This run uses the IHP SG13G2 PDK with a modified .lib file. The gates' delay, capacitance and power values were changed, so the results differ from those of the original IHP SG13G2. The other PDK files (.lef, .gds, wire RC) are unchanged.

==> src/rtl/cdc_hs_pkg.sv <==
// Shared types and helpers for the toggle req/ack CDC send controller.
package cdc_hs_pkg;

   typedef enum logic [1:0] {
      IDLE  = 2'd0,
      WAIT  = 2'd1,
      ERROR = 2'd2
   } state_t;

   // The timeout counter only has to reach TIMEOUT_CYCLES-1.
   function automatic int tmo_width(input int cycles);
      return (cycles < 2) ? 1 : $clog2(cycles);
   endfunction

endpackage

==> src/rtl/ack_sync_chain.sv <==
// Single-bit synchroniser chain for the ack toggle coming back from the receive domain.
module ack_sync_chain #(
   parameter int STAGES = 2
) (
   input  logic in_clk,
   input  logic in_rst_n,
   input  logic in_d,
   output logic out_q
);

   logic [STAGES-1:0] sync_q;

   always_ff @(posedge in_clk or negedge in_rst_n) begin
      if (!in_rst_n) sync_q <= '0;
      else           sync_q <= {sync_q[STAGES-2:0], in_d};
   end

   assign out_q = sync_q[STAGES-1];

endmodule

==> src/rtl/cdc_handshake_sender.sv <==
// Send side of a toggle req/ack multi-bit CDC transfer: holds the word on the bus,
// flips req, and frees the channel once the synchronised ack matches req.
module cdc_handshake_sender
   import cdc_hs_pkg::*;
#(
   parameter int DATA_WIDTH     = 8,
   parameter int DELAY_CYCLES   = 2,
   parameter int TIMEOUT_CYCLES = 1023,
   parameter int CNT_WIDTH      = 16
) (
   input  logic                  in_clk,
   input  logic                  in_rst_n,
   input  logic                  in_valid,
   input  logic [DATA_WIDTH-1:0] in_data,
   output logic                  out_ready,
   output logic [DATA_WIDTH-1:0] out_data_bus,
   output logic                  out_req,
   input  logic                  in_ack,
   input  logic                  in_clear,
   output logic                  out_done,
   output logic                  out_timeout,
   output logic                  out_err,
   output logic [CNT_WIDTH-1:0]  out_count
);

   localparam int             TW       = tmo_width(TIMEOUT_CYCLES);
   localparam logic [TW-1:0]  TMO_LAST = TW'(TIMEOUT_CYCLES - 1);

   state_t                state, state_nxt;
   logic                  ack_s;
   logic [TW-1:0]         tmo_cnt, tmo_nxt;
   logic                  req_nxt, ready_nxt, done_nxt, timeout_nxt;
   logic [DATA_WIDTH-1:0] data_nxt;
   logic [CNT_WIDTH-1:0]  count_nxt;

   ack_sync_chain #(.STAGES(DELAY_CYCLES)) u_ack_sync (
      .in_clk   (in_clk),
      .in_rst_n (in_rst_n),
      .in_d     (in_ack),
      .out_q    (ack_s)
   );

   always_ff @(posedge in_clk or negedge in_rst_n) begin
      if (!in_rst_n) begin
         state        <= IDLE;
         tmo_cnt      <= '0;
         out_req      <= 1'b0;
         out_data_bus <= '0;
         out_ready    <= 1'b0;
         out_done     <= 1'b0;
         out_timeout  <= 1'b0;
         out_count    <= '0;
      end else begin
         state        <= state_nxt;
         tmo_cnt      <= tmo_nxt;
         out_req      <= req_nxt;
         out_data_bus <= data_nxt;
         out_ready    <= ready_nxt;
         out_done     <= done_nxt;
         out_timeout  <= timeout_nxt;
         out_count    <= count_nxt;
      end
   end

   always_comb begin
      state_nxt   = state;
      tmo_nxt     = tmo_cnt;
      req_nxt     = out_req;
      data_nxt    = out_data_bus;
      ready_nxt   = out_ready;
      done_nxt    = 1'b0;
      timeout_nxt = 1'b0;
      count_nxt   = out_count;
      unique case (state)
         IDLE: begin
            ready_nxt = 1'b1;
            if (in_valid && out_ready) begin
               data_nxt  = in_data;
               req_nxt   = ~out_req;
               ready_nxt = 1'b0;
               tmo_nxt   = '0;
               state_nxt = WAIT;
            end
         end
         WAIT: begin
            tmo_nxt = tmo_cnt + 1'b1;
            // A matching ack takes priority over a timeout landing on the same cycle.
            if (ack_s == out_req) begin
               state_nxt = IDLE;
               ready_nxt = 1'b1;
               done_nxt  = 1'b1;
               count_nxt = out_count + 1'b1;
            end else if (TIMEOUT_CYCLES != 0 && tmo_cnt == TMO_LAST) begin
               state_nxt   = ERROR;
               timeout_nxt = 1'b1;
            end
         end
         ERROR: begin
            // Leave only once the late ack has landed, so req/ack parity is back in step.
            if (in_clear && ack_s == out_req) begin
               state_nxt = IDLE;
               ready_nxt = 1'b1;
            end
         end
         default: state_nxt = IDLE;
      endcase
   end

   assign out_err = (state == ERROR);

endmodule

==> config.mk <==
export PLATFORM = ihp-sg13g2
export DESIGN_NAME = cdc_handshake_sender
export DESIGN_NICKNAME = d
export VERILOG_FILES = /design/src/rtl/cdc_hs_pkg.sv /design/src/rtl/ack_sync_chain.sv /design/src/rtl/cdc_handshake_sender.sv
export SDC_FILE = /design/constraint.sdc
export NUM_CORES = 1
export LEC_CHECK = 0
export BUFFER_PORTS_ARGS = -buffer_cell sg13g2_buf_4
export CORE_MARGIN = 17
export CORE_UTILIZATION = 58
export CTS_CLUSTER_DIAMETER = 60
export DETAILED_ROUTE_END_ITERATION = 10
export GPL_TIMING_DRIVEN = 0
export LIB_FILES = /design/modified/sg13g2_stdcell_typ_1p20V_25C.lib
export PLACE_DENSITY = 0.86
export SLEW_MARGIN = 5
export SYNTH_ARGS = -nofsm -noshare
export SYNTH_HDL_FRONTEND = slang
export SYNTH_SLANG_ARGS = --single-unit
==> constraint.sdc <==
create_clock -name in_clk -period 2.1 [get_ports in_clk]
set_input_delay 0.315 -clock in_clk [delete_from_list [all_inputs] [get_ports in_clk]]
set_output_delay 0.315 -clock in_clk [all_outputs]
set_load 0.05 [all_outputs]
==> ihp-sg13g2_excerpts/config.mk <==
# Some lines of ihp-sg13g2/config.mk
# The design's config.mk overrides what is set with ?=.
export DONT_USE_CELLS += \
sg13g2_lgcp_1 \
sg13g2_sighold \
sg13g2_slgcp_1 \
sg13g2_dfrbp_2
export MIN_ROUTING_LAYER    ?= Metal2
export MAX_ROUTING_LAYER    ?= Metal5
==> ihp-sg13g2_excerpts/tech.lef <==
# Some lines of ihp-sg13g2/lef/sg13g2_tech.lef
LAYER Metal1
  TYPE ROUTING ;
  DIRECTION HORIZONTAL ;
  PITCH 0.42 ;
  WIDTH 0.16 ;
END Metal1
LAYER Metal2
  TYPE ROUTING ;
  DIRECTION VERTICAL ;
  PITCH 0.48 ;
  WIDTH 0.20 ;
END Metal2
LAYER Metal3
  TYPE ROUTING ;
  DIRECTION HORIZONTAL ;
  PITCH 0.42 ;
  WIDTH 0.20 ;
END Metal3
LAYER Metal4
  TYPE ROUTING ;
  DIRECTION VERTICAL ;
  PITCH 0.48 ;
  WIDTH 0.20 ;
END Metal4
LAYER Metal5
  TYPE ROUTING ;
  DIRECTION HORIZONTAL ;
  PITCH 0.42 ;
  WIDTH 0.20 ;
END Metal5
# Some lines of ihp-sg13g2/lef/sg13g2_stdcell.lef
SITE CoreSite
  CLASS CORE ;
  SIZE 0.48 BY 3.78 ;
END CoreSite
==> ihp-sg13g2_excerpts/setRC.tcl <==
# Some lines of ihp-sg13g2/setRC.tcl
# kohm/um and pF/um, for estimates until the routed wires are extracted.
set_layer_rc -layer Metal2 -resistance 2.53519E-03 -capacitance 1.69121E-04
set_layer_rc -layer Metal3 -resistance 1.54329E-03 -capacitance 1.82832E-04
set_layer_rc -layer Metal4 -resistance 6.31424E-04 -capacitance 1.66454E-04
set_layer_rc -layer Metal5 -resistance 6.84051E-04 -capacitance 8.57431E-05
set_wire_rc -signal -resistance 2.07259E-03 -capacitance 1.73072E-04
set_wire_rc -clock -resistance 2.48603E-03 -capacitance 1.44812E-04
==> ihp-sg13g2_excerpts/modified/cells.lib <==
/* modified .lib (not the original values) */
/* Excerpt of the modified library that the flow read. Cells: for some kinds of gate, the type with
   the most instances after synthesis of run 1. Some cells of the worst setup path after layout of
   run 1 are included. Delay tables are given for some arcs of that path, cut to the rows and
   columns near its slews and loads. Where several tables fit an arc's edges, the slowest sets its
   delay; tables that set no delay on this path are left out. Further tables are examples, with
   their first few index points only. Other cells, attributes and tables are omitted. */
/* /design/modified/sg13g2_stdcell_typ_1p20V_25C.lib (modified) */
library (sg13g2_stdcell_typ_1p20V_25C) {
  delay_model : table_lookup;
  capacitive_load_unit (1,pf);
  leakage_power_unit : "1pW";
  time_unit : "1ns";
  voltage_unit : "1V";
  nom_voltage : 1.2;
  power_lut_template (POWER_7x7ds1) {
    variable_1 : input_transition_time;
    variable_2 : total_output_net_capacitance;
  }
  lu_table_template (TIMING_DELAY_7x7ds1) {
    variable_1 : input_net_transition;
    variable_2 : total_output_net_capacitance;
  }
  power_lut_template (passive_POWER_7x1ds1) {
    variable_1 : input_transition_time;
  }
  cell (sg13g2_a21oi_1) {
    area : 9.072;
    cell_leakage_power : 101.885;
    pin (Y) {
      direction : "output";
      function : "!((A1*A2)+B1)";
      timing () {
        related_pin : "A1";
        timing_sense : negative_unate;
        timing_type : combinational;
        cell_rise (TIMING_DELAY_7x7ds1) {
          index_1 ("0.0186, 0.0966");
          index_2 ("0.001, 0.0234, 0.039");
          values ( \
            "0.0318989, 0.121518, 0.18274", \
            "0.0494005, 0.14359, 0.205101" \
          );
        }
      }
    }
    pin (A1) {
      direction : "input";
      capacitance : 0.00247141;
    }
    pin (A2) {
      direction : "input";
      capacitance : 0.00250058;
    }
    pin (B1) {
      direction : "input";
      capacitance : 0.0023602;
    }
  }
  cell (sg13g2_and3_1) {
    area : 12.7008;
    cell_leakage_power : 107.063;
    pin (X) {
      direction : "output";
      function : "(A*B*C)";
      timing () {
        related_pin : "A";
        timing_sense : positive_unate;
        timing_type : combinational;
        cell_rise (TIMING_DELAY_7x7ds1) {
          index_1 ("0.0186, 0.0966");
          index_2 ("0.001, 0.0234, 0.039");
          values ( \
            "0.0665263, 0.122476, 0.155009", \
            "0.090058, 0.146385, 0.179131" \
          );
        }
      }
    }
    pin (A) {
      direction : "input";
      capacitance : 0.00200322;
    }
    pin (B) {
      direction : "input";
      capacitance : 0.00198638;
    }
    pin (C) {
      direction : "input";
      capacitance : 0.00199276;
    }
  }
  cell (sg13g2_buf_1) {
    area : 7.2576;
    pin (X) {
      direction : "output";
      function : "A";
      timing () {
        related_pin : "A";
        timing_sense : positive_unate;
        timing_type : combinational;
        cell_rise (TIMING_DELAY_7x7ds1) {
          index_1 ("0.0186, 0.0966");
          index_2 ("0.001, 0.0234, 0.039, 0.0648");
          values ( \
            "0.0437368, 0.101477, 0.139824, 0.203121", \
            "0.0730174, 0.131321, 0.16973, 0.232927" \
          );
        }
      }
    }
    pin (A) {
      direction : "input";
      capacitance : 0.00156174;
    }
  }
  cell (sg13g2_buf_2) {
    area : 9.072;
    cell_leakage_power : 192.438;
    pin (X) {
      direction : "output";
      function : "A";
      timing () {
        related_pin : "A";
        timing_sense : positive_unate;
        timing_type : combinational;
        cell_rise (TIMING_DELAY_7x7ds1) {
          index_1 ("0.174, 0.3294");
          index_2 ("0.001, 0.0468");
          values ( \
            "0.103605, 0.167578", \
            "0.134457, 0.202151" \
          );
        }
        cell_fall (TIMING_DELAY_7x7ds1) {
          index_1 ("0.0186, 0.0966");
          index_2 ("0.001, 0.0468");
          values ( \
            "0.053722, 0.10786", \
            "0.0856493, 0.140931" \
          );
        }
      }
    }
    pin (A) {
      direction : "input";
      capacitance : 0.00180729;
    }
  }
  cell (sg13g2_dfrbpq_1) {
    area : 48.9888;
    cell_leakage_power : 689.197;
    pin (Q) {
      direction : "output";
      function : "IQ";
      timing () {
        related_pin : "CLK";
        timing_sense : non_unate;
        timing_type : rising_edge;
        cell_fall (TIMING_DELAY_7x7ds1) {
          index_1 ("0.0186, 0.0966");
          index_2 ("0.001, 0.0234");
          values ( \
            "0.177428, 0.240486", \
            "0.220678, 0.283881" \
          );
        }
      }
    }
    pin (CLK) {
      direction : "input";
      capacitance : 0.00235423;
      internal_power () {
        rise_power (passive_POWER_7x1ds1) {
          index_1 ("0.0186, 0.0966, 0.174");
          values ( \
            "0.0109363, 0.0105539, 0.01058" \
          );
        }
      }
    }
    pin (D) {
      direction : "input";
      capacitance : 0.00120668;
    }
    pin (RESET_B) {
      direction : "input";
      capacitance : 0.00432366;
    }
    ff (IQ,IQN) {
      clear : "RESET_B'";
      clocked_on : "CLK";
      next_state : "D";
    }
  }
  cell (sg13g2_inv_1) {
    area : 5.4432;
    cell_leakage_power : 47.2524;
    pin (Y) {
      direction : "output";
      function : "!(A)";
      timing () {
        related_pin : "A";
        timing_sense : negative_unate;
        timing_type : combinational;
        cell_rise (TIMING_DELAY_7x7ds1) {
          index_1 ("0.0186, 0.0966");
          index_2 ("0.001, 0.0234");
          values ( \
            "0.0143953, 0.0594278", \
            "0.0278834, 0.0891653" \
          );
        }
      }
    }
    pin (A) {
      direction : "input";
      capacitance : 0.00209324;
    }
  }
  cell (sg13g2_mux2_1) {
    area : 18.144;
    cell_leakage_power : 238.949;
    pin (X) {
      direction : "output";
      function : "(!S*A0)+(S*A1)";
      timing () {
        related_pin : "S";
        timing_sense : negative_unate;
        timing_type : combinational;
        when : "(A0 * !A1)";
        cell_fall (TIMING_DELAY_7x7ds1) {
          index_1 ("0.0966, 0.174");
          index_2 ("0.001, 0.0234");
          values ( \
            "0.118674, 0.164218", \
            "0.133354, 0.178816" \
          );
        }
      }
      internal_power () {
        related_pin : "S";
        rise_power (POWER_7x7ds1) {
          index_1 ("0.0186, 0.0966");
          index_2 ("0.001, 0.0234");
          values ( \
            "0.0133429, 0.0139023", \
            "0.0132086, 0.0137397" \
          );
        }
      }
    }
    pin (A0) {
      direction : "input";
      capacitance : 0.00294738;
    }
    pin (A1) {
      direction : "input";
      capacitance : 0.00305769;
    }
    pin (S) {
      direction : "input";
      capacitance : 0.00535333;
    }
  }
  cell (sg13g2_nand2_1) {
    area : 7.2576;
    cell_leakage_power : 69.0588;
    pin (Y) {
      direction : "output";
      function : "!(A*B)";
      timing () {
        related_pin : "A";
        timing_sense : negative_unate;
        timing_type : combinational;
        cell_rise (TIMING_DELAY_7x7ds1) {
          index_1 ("0.0186, 0.0966, 0.174");
          index_2 ("0.001, 0.0234, 0.039");
          values ( \
            "0.0145395, 0.0555906, 0.0832614", \
            "0.0279716, 0.0828883, 0.111546", \
            "0.0346748, 0.104517, 0.136598" \
          );
        }
      }
    }
    pin (A) {
      direction : "input";
      capacitance : 0.00291479;
    }
    pin (B) {
      direction : "input";
      capacitance : 0.0030079;
    }
  }
  cell (sg13g2_nor2_1) {
    area : 7.2576;
    cell_leakage_power : 67.9973;
    pin (Y) {
      direction : "output";
      function : "!(A+B)";
    }
    pin (A) {
      direction : "input";
      capacitance : 0.00279743;
    }
    pin (B) {
      direction : "input";
      capacitance : 0.00268554;
    }
  }
  cell (sg13g2_nor3_1) {
    area : 9.072;
    pin (Y) {
      direction : "output";
      function : "!(A+B+C)";
      timing () {
        related_pin : "B";
        timing_sense : negative_unate;
        timing_type : combinational;
        cell_rise (TIMING_DELAY_7x7ds1) {
          index_1 ("0.0186, 0.0966, 0.174, 0.3294");
          index_2 ("0.001, 0.0234, 0.039");
          values ( \
            "0.0634826, 0.240447, 0.362167", \
            "0.0858698, 0.266016, 0.388063", \
            "0.100056, 0.289368, 0.411488", \
            "0.118762, 0.333951, 0.459071" \
          );
        }
      }
    }
    pin (A) {
      direction : "input";
      capacitance : 0.0027701;
    }
    pin (B) {
      direction : "input";
      capacitance : 0.00278048;
    }
    pin (C) {
      direction : "input";
      capacitance : 0.00266686;
    }
  }
  cell (sg13g2_o21ai_1) {
    area : 9.072;
    cell_leakage_power : 126.64;
    pin (Y) {
      direction : "output";
      function : "!((A1+A2)*B1)";
      timing () {
        related_pin : "A1";
        timing_sense : negative_unate;
        timing_type : combinational;
        cell_rise (TIMING_DELAY_7x7ds1) {
          index_1 ("0.0186, 0.0966");
          index_2 ("0.001, 0.0234, 0.039");
          values ( \
            "0.0588205, 0.196792, 0.291266", \
            "0.0839065, 0.225308, 0.320031" \
          );
        }
      }
    }
    pin (A1) {
      direction : "input";
      capacitance : 0.00333783;
    }
    pin (A2) {
      direction : "input";
      capacitance : 0.00330719;
    }
    pin (B1) {
      direction : "input";
      capacitance : 0.00317753;
    }
  }
  cell (sg13g2_or3_1) {
    area : 12.7008;
    cell_leakage_power : 85.3461;
    pin (X) {
      direction : "output";
      function : "(A+B+C)";
      timing () {
        related_pin : "A";
        timing_sense : positive_unate;
        timing_type : combinational;
        cell_rise (TIMING_DELAY_7x7ds1) {
          index_1 ("0.0186, 0.0966, 0.174");
          index_2 ("0.001, 0.0234, 0.039");
          values ( \
            "0.0451895, 0.0925379, 0.123135", \
            "0.0738094, 0.121434, 0.152003", \
            "0.0932673, 0.141656, 0.172199" \
          );
        }
      }
    }
    pin (A) {
      direction : "input";
      capacitance : 0.00207538;
    }
    pin (B) {
      direction : "input";
      capacitance : 0.0020221;
    }
    pin (C) {
      direction : "input";
      capacitance : 0.00192246;
    }
  }
  cell (sg13g2_xnor2_1) {
    area : 14.5152;
    cell_leakage_power : 163.604;
    pin (Y) {
      direction : "output";
      function : "!(A^B)";
      timing () {
        related_pin : "A";
        timing_sense : non_unate;
        timing_type : combinational;
        cell_rise (TIMING_DELAY_7x7ds1) {
          index_1 ("0.0186, 0.0966, 0.174");
          index_2 ("0.001, 0.0234, 0.039");
          values ( \
            "0.0429729, 0.147268, 0.218314", \
            "0.0647309, 0.172681, 0.244014", \
            "0.0782473, 0.19463, 0.26658" \
          );
        }
      }
      internal_power () {
        related_pin : "B";
        rise_power (POWER_7x7ds1) {
          index_1 ("0.0186, 0.0966");
          index_2 ("0.001, 0.0234, 0.039");
          values ( \
            "0.0131252, 0.0130706, 0.0127729", \
            "0.0125688, 0.0128289, 0.0127657" \
          );
        }
      }
    }
    pin (A) {
      direction : "input";
      capacitance : 0.00432878;
    }
    pin (B) {
      direction : "input";
      capacitance : 0.003918;
    }
  }
}
The following results are with the modified .lib, not the original.
### Word-level counts from Yosys, hierarchy flattened

Index checks and enable logic that the tools add are counted.

* $add $sub $neg: 2
* equal/unequal tests: 8
* multiplexer cells: 16
* bitwise gates (word level): 1
* reductions and logical operators: 10

Operator list (number)
* 10-bit one-hot mux with 2 select lines: 1
* 16-bit by 1-bit adder with 16-bit output, second input constant: 1
* 10-bit by 1-bit adder with 10-bit output, second input constant: 1
* 10-bit equality test, second input constant: 1
* 10-bit 2-to-1 mux: 1
* 1-bit 2-to-1 mux: 8
* 2-bit 2-to-1 mux: 4
* 2-bit one-hot mux with 3 select lines: 1
* 2-bit AND reduction: 3
* 3-bit AND reduction: 2
* 2-bit != test, second input constant: 2
* 3-bit != test, second input constant: 1
* 1-bit one-hot mux with 3 select lines: 1
* 3-bit nonzero test: 1
* 2-bit by 1-bit equality test with 1-bit output, second input constant: 1
* 2-bit equality test, second input constant: 1
* 1-bit logical AND: 2
* 2-bit zero test: 1
* 2-bit by 1-bit != test with 1-bit output, second input constant: 1
* 2-bit nonzero test: 1
* 1-bit equality test: 1
* 1-bit NOT: 1

* bits in registers: 42
* input bits: 13
* output and inout port bits: 29
* word-level logic and storage cells: 46

### Logic depth before layout (Yosys ltp)

Gate-level depths: netlist of run 1.

* depth in word-level cells: 4
* mapped depth: 6
* depth with buffers taken out: 4

### Modules after synthesis

Synthesis of run 1 repeated with hierarchy kept, for this count alone.

* cells, all modules: 165
* area total of the unflattened synthesis: 3371.1 sq um

Modules (own cells, without submodules)
* cdc_handshake_sender: times used 1, cells an instance 163, area an instance 3273.1 sq um, sequential area each 1959.6 sq um
* ack_sync_chain: times used 1, cells an instance 2, area an instance 98.0 sq um, sequential area each 98.0 sq um

### Worst setup path before layout of run 1

Ideal clock, no wire load.

* path kind: register to register
* start: register out_count[3]
* end: register out_count[14]
* setup time: 0.144 ns
* arrival time: 0.924 ns
* setup slack: 1.032 ns
* cell stages (with the launch flop): 5
* buffers on the path: 0
* cells stage by stage: dfrbpq_1 and3_1 nand4_1 nor4_1 xor2_1

* word-level cells in the longest chain between the ends: 1

RTL lines
* from (decl): RTL line cdc_handshake_sender.sv:23 `output logic [CNT_WIDTH-1:0] out_count`
* from (signal assigned): RTL line cdc_handshake_sender.sv:61 `out_count <= count_nxt;`
* 16-bit by 1-bit adder with 16-bit output: RTL line cdc_handshake_sender.sv:92 `count_nxt = out_count + 1'b1;`

No other way between the ends.
A chain may end at the register's enable or synchronous reset.

### Worst setup path in the final report of run 1

* start: register state[1]
* end: register out_data_bus[7]

* word-level cells in the longest chain between the ends: 2

RTL lines
* from (decl): RTL line cdc_handshake_sender.sv:29 `state_t state, state_nxt;`
* from (signal assigned): RTL line cdc_handshake_sender.sv:54 `state <= state_nxt;`
* 2-bit zero test: RTL line cdc_handshake_sender.sv:74 `unique case (state)`
* 2-bit AND reduction (no line)
* to (signal assigned): RTL line cdc_handshake_sender.sv:57 `out_data_bus <= data_nxt;`
* to (decl): RTL line cdc_handshake_sender.sv:16 `output logic [DATA_WIDTH-1:0] out_data_bus,`

No other way between the ends.

### Use of the excerpt's cells after synthesis of run 1

Cells by type
* dfrbpq_1: number 42, area 2057.5 sq um
* xnor2_1: number 12, area 174.2 sq um
* inv_1: number 12, area 65.3 sq um
* mux2_1: number 10, area 181.4 sq um
* o21ai_1: number 10, area 90.7 sq um
* nand2_1: number 10, area 72.6 sq um
* nor2_1: number 9, area 65.3 sq um
* nor3_1: number 8, area 72.6 sq um
* a21oi_1: number 7, area 63.5 sq um
* buf_2: number 3, area 27.2 sq um
* and3_1: number 2, area 25.4 sq um
* or3_1: number 2, area 25.4 sq um
* buf_1: number 2, area 14.5 sq um
* types not in the excerpt (13): number 38, area 462.7 sq um
* all cells: number 167, area 3398.4 sq um

### Worst setup path after layout of run 1, arc by arc

Loads are pin plus wire capacitance. Wire resistance can move a delay away from a plain table lookup.

* path kind: register to register
* clock arrival at the launching flip-flop: 0.1800 ns

Arcs
* dfrbpq_1: timing arc CLK->Q, transitions rise->fall, wire delay to the input 0.0000 ns, input slew 0.0347 ns, output load 0.0023 pF, arc delay 0.1901 ns
* buf_2: timing arc A->X, transitions fall->fall, wire delay to the input 0.0000 ns, input slew 0.0208 ns, output load 0.0137 pF, arc delay 0.0695 ns
* buf_1: timing arc A->X, transitions fall->fall, wire delay to the input 0.0002 ns, input slew 0.0290 ns, output load 0.0367 pF, arc delay 0.1247 ns
* nor3_1: timing arc B->Y, transitions fall->rise, wire delay to the input 0.0002 ns, input slew 0.1045 ns, output load 0.0043 pF, arc delay 0.1140 ns
* buf_4: timing arc A->X, transitions rise->rise, wire delay to the input 0.0000 ns, input slew 0.0873 ns, output load 0.0157 pF, arc delay 0.1054 ns
* buf_1: timing arc A->X, transitions rise->rise, wire delay to the input 0.0001 ns, input slew 0.0308 ns, output load 0.0482 pF, arc delay 0.1665 ns
* buf_2: timing arc A->X, transitions rise->rise, wire delay to the input 0.0010 ns, input slew 0.1768 ns, output load 0.0142 pF, arc delay 0.1226 ns
* buf_1: timing arc A->X, transitions rise->rise, wire delay to the input 0.0001 ns, input slew 0.0397 ns, output load 0.0381 pF, arc delay 0.1452 ns
* mux2_1: timing arc S->X, transitions rise->fall, wire delay to the input 0.0007 ns, input slew 0.1412 ns, output load 0.0032 pF, arc delay 0.1315 ns

* arrival time: 1.3519 ns
* required time: 2.1593 ns
* setup slack: 0.8074 ns

The following results are with the modified .lib, not the original.
==> results of run 1 <==
==> cells by family after synthesis <==
family,Yosys count,share of synthesized area
flops,42,0.605
simple gates,57,0.159
compound gates,17,0.0454
mux,10,0.0534
buf+inv,20,0.0470
xor+xnor,21,0.0897
==> metrics by stage <==
stage / cell area, um2 / utilization / hold WS, ns / setup WS, ns / cells
2_1_floorplan: 3400 / - / 0.211 / 1.03 / 167
3_3_place_gp: 3990 / 0.733 / 0.213 / 1.12 / 208
3_5_place_dp: 4070 / 0.748 / 0.223 / 0.824 / 219
4_1_cts: 4290 / 0.788 / 0.214 / 0.820 / 234
5_1_grt: 4290 / 0.788 / 0.194 / 0.706 / 234
6_report: 4290 / 0.788 / 0.217 / 0.807 / 234
==> layout make-up <==
cell class	instances	area [um2]
fill	219	1160
buffer	8	94.3
clock buffer	15	218
timing repair buffer	52	675
sequential	42	2060
multi-input combinational	105	1180
inverter	12	65.3
==> worst max-delay path by stage <==
| stage | from | to | slack, ns | cells past startpoint |
|---|---|---|---|---|
| finish | state[1] | out_data_bus[7] | 0.81 | 8 |
| global route | state[1] | out_data_bus[7] | 0.71 | 8 |
| CTS | state[1] | out_data_bus[7] | 0.82 | 8 |
| detailed placement | in_valid | out_data_bus[7] | 0.82 | 8 |
| global placement | in_valid | out_data_bus[7] | 1.12 | 6 |
| floorplan | out_count[3] | out_count[14] | 1.03 | 4 |
==> metal layers <==
layer / vias to the layer above / routed length (um) / global-route usage
Metal5: - / 0 / 0
Metal4: 0 / 104 / 0
Metal3: 24 / 2390 / 0.0996
Metal2: 653 / 3270 / 0.192
Metal1: 733 / - / -
==> sequential cells by signal (all words and copies together) (netlist names) <==
name / count
tmo_cnt: 10
u_ack_sync.sync_q: 2
out_ready: 1
out_count: 16
out_req: 1
out_data_bus: 8
state: 2
out_done: 1
out_timeout: 1
==> placed cells by master (no fill, tap or decap), drive strengths merged <==
master	n
nand2b	1
nor4	6
and4	1
nor2	9
or2	1
nand2	10
buf	75
mux2	10
or3	2
xnor2	12
o21ai	10
nor3	8
dfrbpq	42
nand3	3
xor2	9
inv	12
nand3b	3
a21oi	7
and2	2
nor2b	2
nand4	7
and3	2
==> worst max-delay path: stages (launching register included) <==
cell and delay (ns):
dfrbpq_1 0.19, buf_2 0.07, buf_1 0.12, nor3_1 0.11, buf_4 0.11, buf_1 0.17
buf_2 0.12, buf_1 0.15, mux2_1 0.13
==> power groups by stage <==
stage          Clock [mW]  Combinational, mW  Sequential (mW)
5_1_grt             0.584              0.977             1.43
6_report            0.539              0.928             1.41
3_5_place_dp            0              0.925             1.42
3_3_place_gp            0              0.896             1.41
2_1_floorplan           0              0.338             1.65
4_1_cts             0.547              0.930             1.41
==> metrics.md, run 1 <==
| Metric | Value |
|---|---|
| Hold path endpoint | `u_ack_sync.sync_q[0]` |
| Drt drc | `0` |
| Combinational power share | `0.322` |
| Top cell type's share of synthesized area | `0.605` |
| Final setup viols | `0` |
| Via density | `6.03` |
| Antenna viol nets, final | `0` |
| Avg Cell Area, Syn | `20.3 um2` |
| Number of I/O pins | `42` |
| Hold Fails Final Rpt | `0` |
| Min Tclk post-route | `1.29 ns` |
| Main synth FF type | `dfrbpq_1` |
| HP Class | `in2reg` |
| TritonRoute pass-1 iters | `4` |
| Post-synth cell types | `26` |
| Skew-Pair Late Insertion Delay | `0.18 ns` |
| Clock buffer count from CTS | `9` |
| H-tree depth | `3` |
| Core Region | `0.00545 mm2` |
| Count leader, synth | `dfrbpq_1` |
| R2r setup slk | `0.81 ns` |
| Synth warn | `1` |
| Critical R2R Capture | `out_data_bus[7]` |
| Cell Area, Synth | `0.00340 mm2` |
| Total Nets Final | `243` |
| Initial core utilization | `0.624` |
| Worst VDD drop | `4.36 mV` |
| CP Capture Type | `register` |
| CP max FO | `8` |
| # hold bufs at CTS | `0` |
| CTS Buffer Depth | `2` |
| Synth area leaders | `dfrbpq_1 (61%), mux2_1 (5.3%), xnor2_1 (5.1%)` |
| Net Sw Power | `0.694 mW` |
| Largest net degree at the start of global routing | `9` |
| Top cell type by total area after synthesis | `dfrbpq_1` |
| Hold Startpoint | `in_ack` |
| Max Freq | `774 MHz` |
| Final Skew | `0.00575 ns` |
| Initial DRC Count | `108` |
| RSZ-0062 raised after global routing | `no` |
| Worst-path clk slew | `0.04 ns` |
| Rel. slew slack | `0.916` |
| Tapcells | `0` |
| Dpl hpwl | `4.40 mm` |
| Sw Ratio | `0.241` |
| Number of global-route vias before repair | `1,447` |
| Sequential fraction of the synthesis area | `0.605` |
| First-pass GRT wire length | `9.35 mm` |
| Max cap viols | `0` |
| Detailed Route WL | `5.77 mm` |
| GRT overflow | `0` |
| DR WL/cell | `24.7 um` |
| Syn_nets | `180` |
| WP data required | `2.16 ns` |
| Tightest Pin Transition | `0.210 ns` |
| Critical path class | `reg2reg` |
| Root Buffer | `buf_4` |
| WP data arrival | `1.35 ns` |
| Depth of the worst register-to-register path | `8` |
| Die ar. | `0.0122 mm2` |
| Sequential power share | `0.490` |
| Synth-to-layout area growth | `26.3%` |
| CTS resizes | `0` |
| All-Layer GR Usage | `0.0700` |
| Startpoint types | `register` |
| Total power | `2.88 mW` |
| #FFs+latches synth | `42` |
| Leakage power | `110 nW` |
| Setup TNS | `0 ns` |
| FF-to-FF Start | `state[1]` |
| Die height | `111 um` |
| Max-fanout violation count | `0` |
| Chip width | `111 um` |
| Outcome | `finished clean` |
| I/O Buffers | `41` |
| Post-Syn Instances | `167` |
| Setup bufs post-CTS | `0` |
| Fraction of layout instances using a drive strength above 1 | `0.269` |
| Power per standard cell area | `670 mW/mm2` |
| Initial antenna violation count | `0` |
| Hold path cells | `1` |
| DR vias | `1,410` |
| Period utilisation layout | `0.616` |
| N_diodes | `0` |
| # rows | `19` |
| Gp weighted congestion | `0.489` |
| CTS tree | `done` |
| Fin. max-slew vios | `0` |
| Power share of the clock group | `0.188` |
| Internal power | `2.18 mW` |
| Top cells by count, synth | `dfrbpq_1 (42), inv_1 (12), xnor2_1 (12)` |
| Clock Sinks | `42` |
Power figures use the tool's default switching activity.
==> inputs of run 2 (changes only) <==
--- a/config.mk
+++ b/config.mk
@@ -7,12 +7,12 @@
 export LEC_CHECK = 0
 export BUFFER_PORTS_ARGS = -buffer_cell sg13g2_buf_4
 export CORE_MARGIN = 17
-export CORE_UTILIZATION = 58
+export CORE_UTILIZATION = 49
 export CTS_CLUSTER_DIAMETER = 60
 export DETAILED_ROUTE_END_ITERATION = 10
 export GPL_TIMING_DRIVEN = 0
 export LIB_FILES = /design/modified/sg13g2_stdcell_typ_1p20V_25C.lib
-export PLACE_DENSITY = 0.86
+export PLACE_DENSITY = 0.77
 export SLEW_MARGIN = 5
 export SYNTH_ARGS = -nofsm -noshare
 export SYNTH_HDL_FRONTEND = slang
==> constraint.sdc (replaced) <==
create_clock -name in_clk -period 1.1 [get_ports in_clk]
set_input_delay 0.165 -clock in_clk [delete_from_list [all_inputs] [get_ports in_clk]]
set_output_delay 0.165 -clock in_clk [all_outputs]
set_load 0.05 [all_outputs]
The following results are with the modified .lib, not the original.
==> metrics.md, run 2 (synthesized netlist as in run 1, its figures left out) <==
| Metric | Value |
|---|---|
| Initial antenna violation count | `0 (unchanged)` |
| Skew-Pair Late Insertion Delay | `0.18 ns (about the same)` |
| Hold Startpoint | `in_ack` |
| Critical R2R Capture | `out_data_bus[7]` |
| WL Metal2 | `3.21 mm (-2.1%)` |
| TritonRoute pass-1 iters | `4 (unchanged)` |
| Max FFs per register | `16 (unchanged)` |
| Fraction of layout instances using a drive strength above 1 | `0.281 (+0.0116)` |
| Drt drc | `0 (unchanged)` |
| Finished Layout Cells | `235 (+0.43%)` |
| Period utilisation layout | `0.948 (+0.332)` |
| Depth of the worst register-to-register path | `8 (unchanged)` |
| Commonest non-fill, non-tap cell in the layout | `buf_4` |
| CTS tree | `done` |
| Initial DRC Count | `88 (-19%)` |
| Busiest grt layer | `Metal2` |
| Via density | `5.80 (-3.7%)` |
| First-pass GRT wire length | `8.92 mm (-4.6%)` |
| Largest net degree at the start of global routing | `9 (unchanged)` |
| Fin. max-slew vios | `0 (unchanged)` |
| DR WL/cell | `23.7 um (-3.9%)` |
| Final setup viols | `0 (unchanged)` |
| Metal2 usage | `0.164 (-0.0284)` |
| Outcome | `finished clean` |
| Worst-path clk slew | `0.04 ns (about the same)` |
| Min Hold Slack | `0.0666 ns (-0.150 ns)` |
| Max Freq | `959 MHz (+24%)` |
| Setup ws final | `0.0574 ns (-0.750 ns)` |
| Number of global-route vias before repair | `1,441 (-0.41%)` |
| HP Class | `in2reg` |
| Fillers | `334 (+53%)` |
| DR vias | `1,363 (-3.3%)` |
| Dpl hpwl | `4.37 mm (-0.70%)` |
| Clock buffer count from CTS | `9 (unchanged)` |
| Number of I/O pins | `42 (unchanged)` |
| H-tree depth | `3 (unchanged)` |
| Startpoint types | `register` |
| Antenna viol nets, final | `0 (unchanged)` |
| Final Skew | `0.00540 ns (-0.000357 ns)` |
| WP data arrival | `1.10 ns (-0.25 ns)` |
| Largest registers | `out_count x16, tmo_cnt x10, out_data_bus x8` |
| Core Region | `0.00655 mm2 (+20%)` |
| Hold path endpoint | `u_ack_sync.sync_q[0]` |
| Multi-input logic area | `0.00118 mm2 (unchanged)` |
| Synth-to-layout area growth | `27.2%` |
| # rows | `21 (+2)` |
| Metal4 wire len | `71 um (-32%)` |
| I/O Buffers | `41 (unchanged)` |
| Clock Sinks | `42 (unchanged)` |
| Reg area | `0.00206 mm2 (unchanged)` |
| Cells after DPL | `218 (-0.46%)` |
| Tapcells | `0 (unchanged)` |
| Power per standard cell area | `1280 mW/mm2 (+91%)` |
| GR Metal3 Demand/Resource | `0.0815 (-0.0180)` |
| R2r setup slk | `0.06 ns (-0.75 ns)` |
| Initial core utilization | `0.519 (-0.105)` |
| Leakage power | `172 nW (+56%)` |
| WP data required | `1.15 ns (-1.01 ns)` |
| Die height | `117 um (+6.1%)` |
| Critical path class | `reg2reg` |
| Dpl ws | `-0.189 ns (-1.01 ns)` |
| Rel. slew slack | `0.923 (+0.00721)` |
| Detailed Route WL | `5.57 mm (-3.4%)` |
| Max-fanout violation count | `0 (unchanged)` |
| Most frequent cells in the layout | `buf_4 (59), dfrbpq_1 (42), inv_1 (12), xnor2_1 (12), buf_1 (11)` |
| Chip width | `117 um (+6.1%)` |
| FF-to-FF Start | `state[1]` |
| # hold bufs at CTS | `0 (unchanged)` |
| Metal4 Track Usage GR | `0 (unchanged)` |
| CTS Buffer Depth | `2 (unchanged)` |
| RSZ-0062 raised after global routing | `no` |
| Total Nets Final | `244 (+0.41%)` |
| Worst VDD drop | `13.6 mV (+210%)` |
| CP max FO | `8 (unchanged)` |
| Root Buffer | `buf_4` |
| Min Tclk post-route | `1.04 ns (-0.250 ns)` |
| GRT overflow | `0 (unchanged)` |
| Die ar. | `0.0138 mm2 (+13%)` |
| Gp weighted congestion | `0.486 (-0.61%)` |
| Hold path cells | `1 (unchanged)` |
| All-Layer GR Usage | `0.0587 (-0.0113)` |
| N_diodes | `0 (unchanged)` |
| Metal3 routed wirelength | `2.29 mm (-4.1%)` |
| CP Capture Type | `register` |
| Max cap viols | `0 (unchanged)` |
| Tightest Pin Transition | `0.192 ns (-0.0181 ns)` |
| Top reg by flops | `out_count` |
| Hold Fails Final Rpt | `0 (unchanged)` |
run 2: cell types whose count changed in the layout (fill, tap and decap cells not counted):
cell	before	now
buf_4	58	59
buf_8	1	2
buf_1	13	11
buf_2	3	4
run 2: metal layers:
metal	part of all wire	vias to the layer above
Metal1	-	736
Metal2	0.58	610
Metal3	0.41	17
Metal4	0.013	0
Metal5	0	-
run 2: power by group:
group	switching, mW	internal (mW)
clock	0.299	0.723
combinational	0.862	0.957
sequential	0.148	2.54
total	1.31	4.22
run 2: repair_timing:
item	4_1_cts	5_1_grt
resized for setup	5	1
setup buffers	0	2
pin swaps	0	0
endpoints found under the setup margin	8	3
hold endpoints to repair	0	0
run 2: area by class of cell:
class / instances / share of cell area
repair buffers: 53 / 0.164
inverters: 12 / 0.0151
clock buffers: 15 / 0.0504
flip-flops and latches: 42 / 0.476
multi-input cells: 105 / 0.273
plain buffers: 8 / 0.0218
run 2: worst max path at each step:
stage	start	to	slack (ns)	cells past startpoint
after floorplan	out_count[3]	out_count[14]	0.03	4
after global placement	out_count[3]	out_count[15]	0.14	4
after detailed placement	state[1]	out_data_bus[7]	-0.19	8
after CTS	state[1]	out_data_bus[7]	0.007	8
after global routing	state[1]	out_data_bus[7]	0.005	8
final	state[1]	out_data_bus[7]	0.06	8
run 2: critical path, cell delays in order, from the launching register on:
cell and delay (ns):
dfrbpq_1 0.19, buf_2 0.07, buf_2 0.10, nor3_1 0.10, buf_4 0.09, buf_4 0.10, buf_2 0.09, buf_8 0.08
mux2_1 0.10
run 2: per-stage QoR:
stage | setup TNS (ns) | area, um2 | utilization | total power [mW]
finish | 0 | 4320 | 0.660 | 5.53
floorplan | 0 | 3400 | - | 3.80
global placement | 0 | 3990 | 0.609 | 4.41
global route | 0 | 4320 | 0.660 | 5.74
CTS | 0 | 4300 | 0.656 | 5.53
detailed placement | -1.03 | 4070 | 0.620 | 4.48
==> inputs of run 3 (changes only) <==
--- a/config.mk
+++ b/config.mk
@@ -12,7 +12,7 @@
 export DETAILED_ROUTE_END_ITERATION = 10
 export GPL_TIMING_DRIVEN = 0
 export LIB_FILES = /design/modified/sg13g2_stdcell_typ_1p20V_25C.lib
-export PLACE_DENSITY = 0.77
+export PLACE_DENSITY = 0.73
 export SLEW_MARGIN = 5
 export SYNTH_ARGS = -nofsm -noshare
 export SYNTH_HDL_FRONTEND = slang
The following results are with the modified .lib, not the original.
==> metrics.md, run 3 (synthesized netlist as in run 1, its figures left out) <==
| Metric | Value |
|---|---|
| Final Skew | `0.00451 ns (-0.000889 ns)` |
| Finished Layout Cells | `235 (unchanged)` |
| GRT overflow | `0 (unchanged)` |
| Initial antenna violation count | `0 (unchanged)` |
| R2r setup slk | `0.07 ns (about the same)` |
| Setup TNS | `0 ns (unchanged)` |
| CP max FO | `8 (unchanged)` |
| Antenna viol nets, final | `0 (unchanged)` |
| Depth of the worst register-to-register path | `8 (unchanged)` |
| Via density | `5.94 (+2.5%)` |
| Initial DRC Count | `100 (+14%)` |
| Period utilisation layout | `0.939 (-0.00908)` |
| Startpoint types | `register` |
| N_diodes | `0 (unchanged)` |
| Gp weighted congestion | `0.508 (+4.6%)` |
| DP Area | `0.00407 mm2 (unchanged)` |
| Power per standard cell area | `1270 mW/mm2 (-0.55%)` |
| Critical path endpoint | `out_data_bus[7]` |
| Metal4 wire len | `124 um (+75%)` |
| Largest registers | `out_count x16, tmo_cnt x10, out_data_bus x8` |
| Worst Setup SP | `state[1]` |
| Synth-to-layout area growth | `27.4%` |
| Commonest non-fill, non-tap cell in the layout | `buf_4` |
| Final setup viols | `0 (unchanged)` |
| Number of I/O pins | `42 (unchanged)` |
| Worst VDD drop | `10.6 mV (-23%)` |
| Rel. slew slack | `0.919 (-0.00425)` |
| Hold Startpoint | `in_ack` |
| WL Metal2 | `2.87 mm (-11%)` |
| Drt drc | `0 (unchanged)` |
| Fraction of layout instances using a drive strength above 1 | `0.289 (+0.00851)` |
| Most frequent cells in the layout | `buf_4 (61), dfrbpq_1 (42), inv_1 (12), xnor2_1 (12)` |
| Min Tclk post-route | `1.03 ns (-0.00998 ns)` |
| WP data arrival | `1.08 ns (-0.02 ns)` |
| Total Nets Final | `244 (unchanged)` |
| Total power | `5.51 mW (-0.43%)` |
| Dpl hpwl | `4.28 mm (-2.1%)` |
| Hold Fails Final Rpt | `0 (unchanged)` |
| Core Region | `0.00655 mm2 (unchanged)` |
| Fin. max-slew vios | `0 (unchanged)` |
| First-pass GRT wire length | `9.01 mm (+1.1%)` |
| TritonRoute pass-1 iters | `4 (unchanged)` |
| Clock buffer count from CTS | `9 (unchanged)` |
| Setup ws final | `0.0674 ns (+0.00998 ns)` |
| Max Freq | `968 MHz (+0.97%)` |
| Leakage power | `174 nW (+1.3%)` |
| H-tree depth | `3 (unchanged)` |
| Skew-Pair Late Insertion Delay | `0.18 ns (about the same)` |
| Die height | `117 um (unchanged)` |
| HP Class | `in2reg` |
| Critical path class | `reg2reg` |
| # rows | `21 (unchanged)` |
| Detailed Route WL | `5.68 mm (+1.9%)` |
| Tapcells | `0 (unchanged)` |
| Die ar. | `0.0138 mm2 (unchanged)` |
| Largest net degree at the start of global routing | `9 (unchanged)` |
| I/O Buffers | `41 (unchanged)` |
| Max cap viols | `0 (unchanged)` |
| Critical R2R Capture | `out_data_bus[7]` |
| Max FFs per register | `16 (unchanged)` |
| CTS tree | `done` |
| WP data required | `1.15 ns (about the same)` |
| CP Capture Type | `register` |
| Max-fanout violation count | `0 (unchanged)` |
| DR vias | `1,397 (+2.5%)` |
| Number of global-route vias before repair | `1,414 (-1.9%)` |
| Root Buffer | `buf_4` |
| Final Instance Area | `0.00433 mm2 (+0.13%)` |
| CTS Buffer Depth | `2 (unchanged)` |
| Tightest Pin Transition | `0.203 ns (+0.0107 ns)` |
| FF-to-FF Start | `state[1]` |
| Cells after DPL | `218 (unchanged)` |
| Clock Sinks | `42 (unchanged)` |
| Top reg by flops | `out_count` |
| RSZ-0062 raised after global routing | `no` |
| Dpl ws | `-0.217 ns (-0.0283 ns)` |
| DR WL/cell | `24.2 um (+1.9%)` |
| Worst-path clk slew | `0.04 ns (about the same)` |
| Initial core utilization | `0.519 (unchanged)` |
| Metal3 routed wirelength | `2.69 mm (+17%)` |
| Outcome | `finished clean` |
| Chip width | `117 um (unchanged)` |
| All-Layer GR Usage | `0.0584 (-0.000296)` |
run 3: cell count changes in the layout (fill, tap and decap cells not counted):
cell / delta
nor3_1: -1
buf_4: +2
buf_8: -1
buf_1: -1
nor3_2: +1
run 3: metrics by stage:
| stage | hold WS, ns | util |
|---|---|---|
| floorplan | 0.202 | - |
| global placement | 0.212 | 0.609 |
| detailed placement | 0.214 | 0.620 |
| CTS | 0.0594 | 0.656 |
| global route | 0.0483 | 0.661 |
| finish | 0.0669 | 0.661 |
run 3: where the power goes:
part           internal [mW]  total, mW  switching (mW)
Sequential              2.54       2.68           0.144
Clock                  0.723       1.03           0.309
Combinational          0.932       1.79           0.857
Total                   4.20       5.51            1.31
run 3: timing repair:
| action | in CTS | in global routing |
|---|---|---|
| hold buffers | 0 | 0 |
| setup buffers | 0 | 2 |
| resized for setup | 5 | 2 |
| pin swaps | 0 | 1 |
| hold endpoints to repair | 0 | 0 |
| setup endpoints to repair | 8 | 5 |
run 3: layer usage:
layer,vias to the layer above,part of all wire,global-route usage
Metal1,733,-,-
Metal2,633,0.50,0.144
Metal3,31,0.47,0.0952
Metal4,0,0.022,0
Metal5,-,0,0
run 3: how the worst min path moves through the flow:
| stage | slack (ns) | end | depth (start not counted) |
|---|---|---|---|
| after floorplan | 0.20 | u_ack_sync.sync_q[0] | 0 |
| after global placement | 0.21 | u_ack_sync.sync_q[1] | 0 |
| after detailed placement | 0.21 | u_ack_sync.sync_q[1] | 0 |
| after CTS | 0.06 | u_ack_sync.sync_q[0] | 1 |
| after global routing | 0.05 | u_ack_sync.sync_q[0] | 1 |
| final | 0.07 | u_ack_sync.sync_q[0] | 1 |
run 3: worst max-delay path, stage by stage (launching register included):
cell and delay, ns:
dfrbpq_1 0.19, buf_2 0.07, buf_4 0.08, nor3_2 0.08
buf_4 0.09, buf_4 0.10, buf_2 0.08, buf_4 0.10
mux2_1 0.11
run 3: final cells by class:
cell class,instances,area [um2]
fillers,312,2220
flip-flops and latches,42,2060
multi-input cells,105,1190
repair buffers,53,706
inverters,12,65.3
clock buffers,15,218
plain buffers,8,94.3
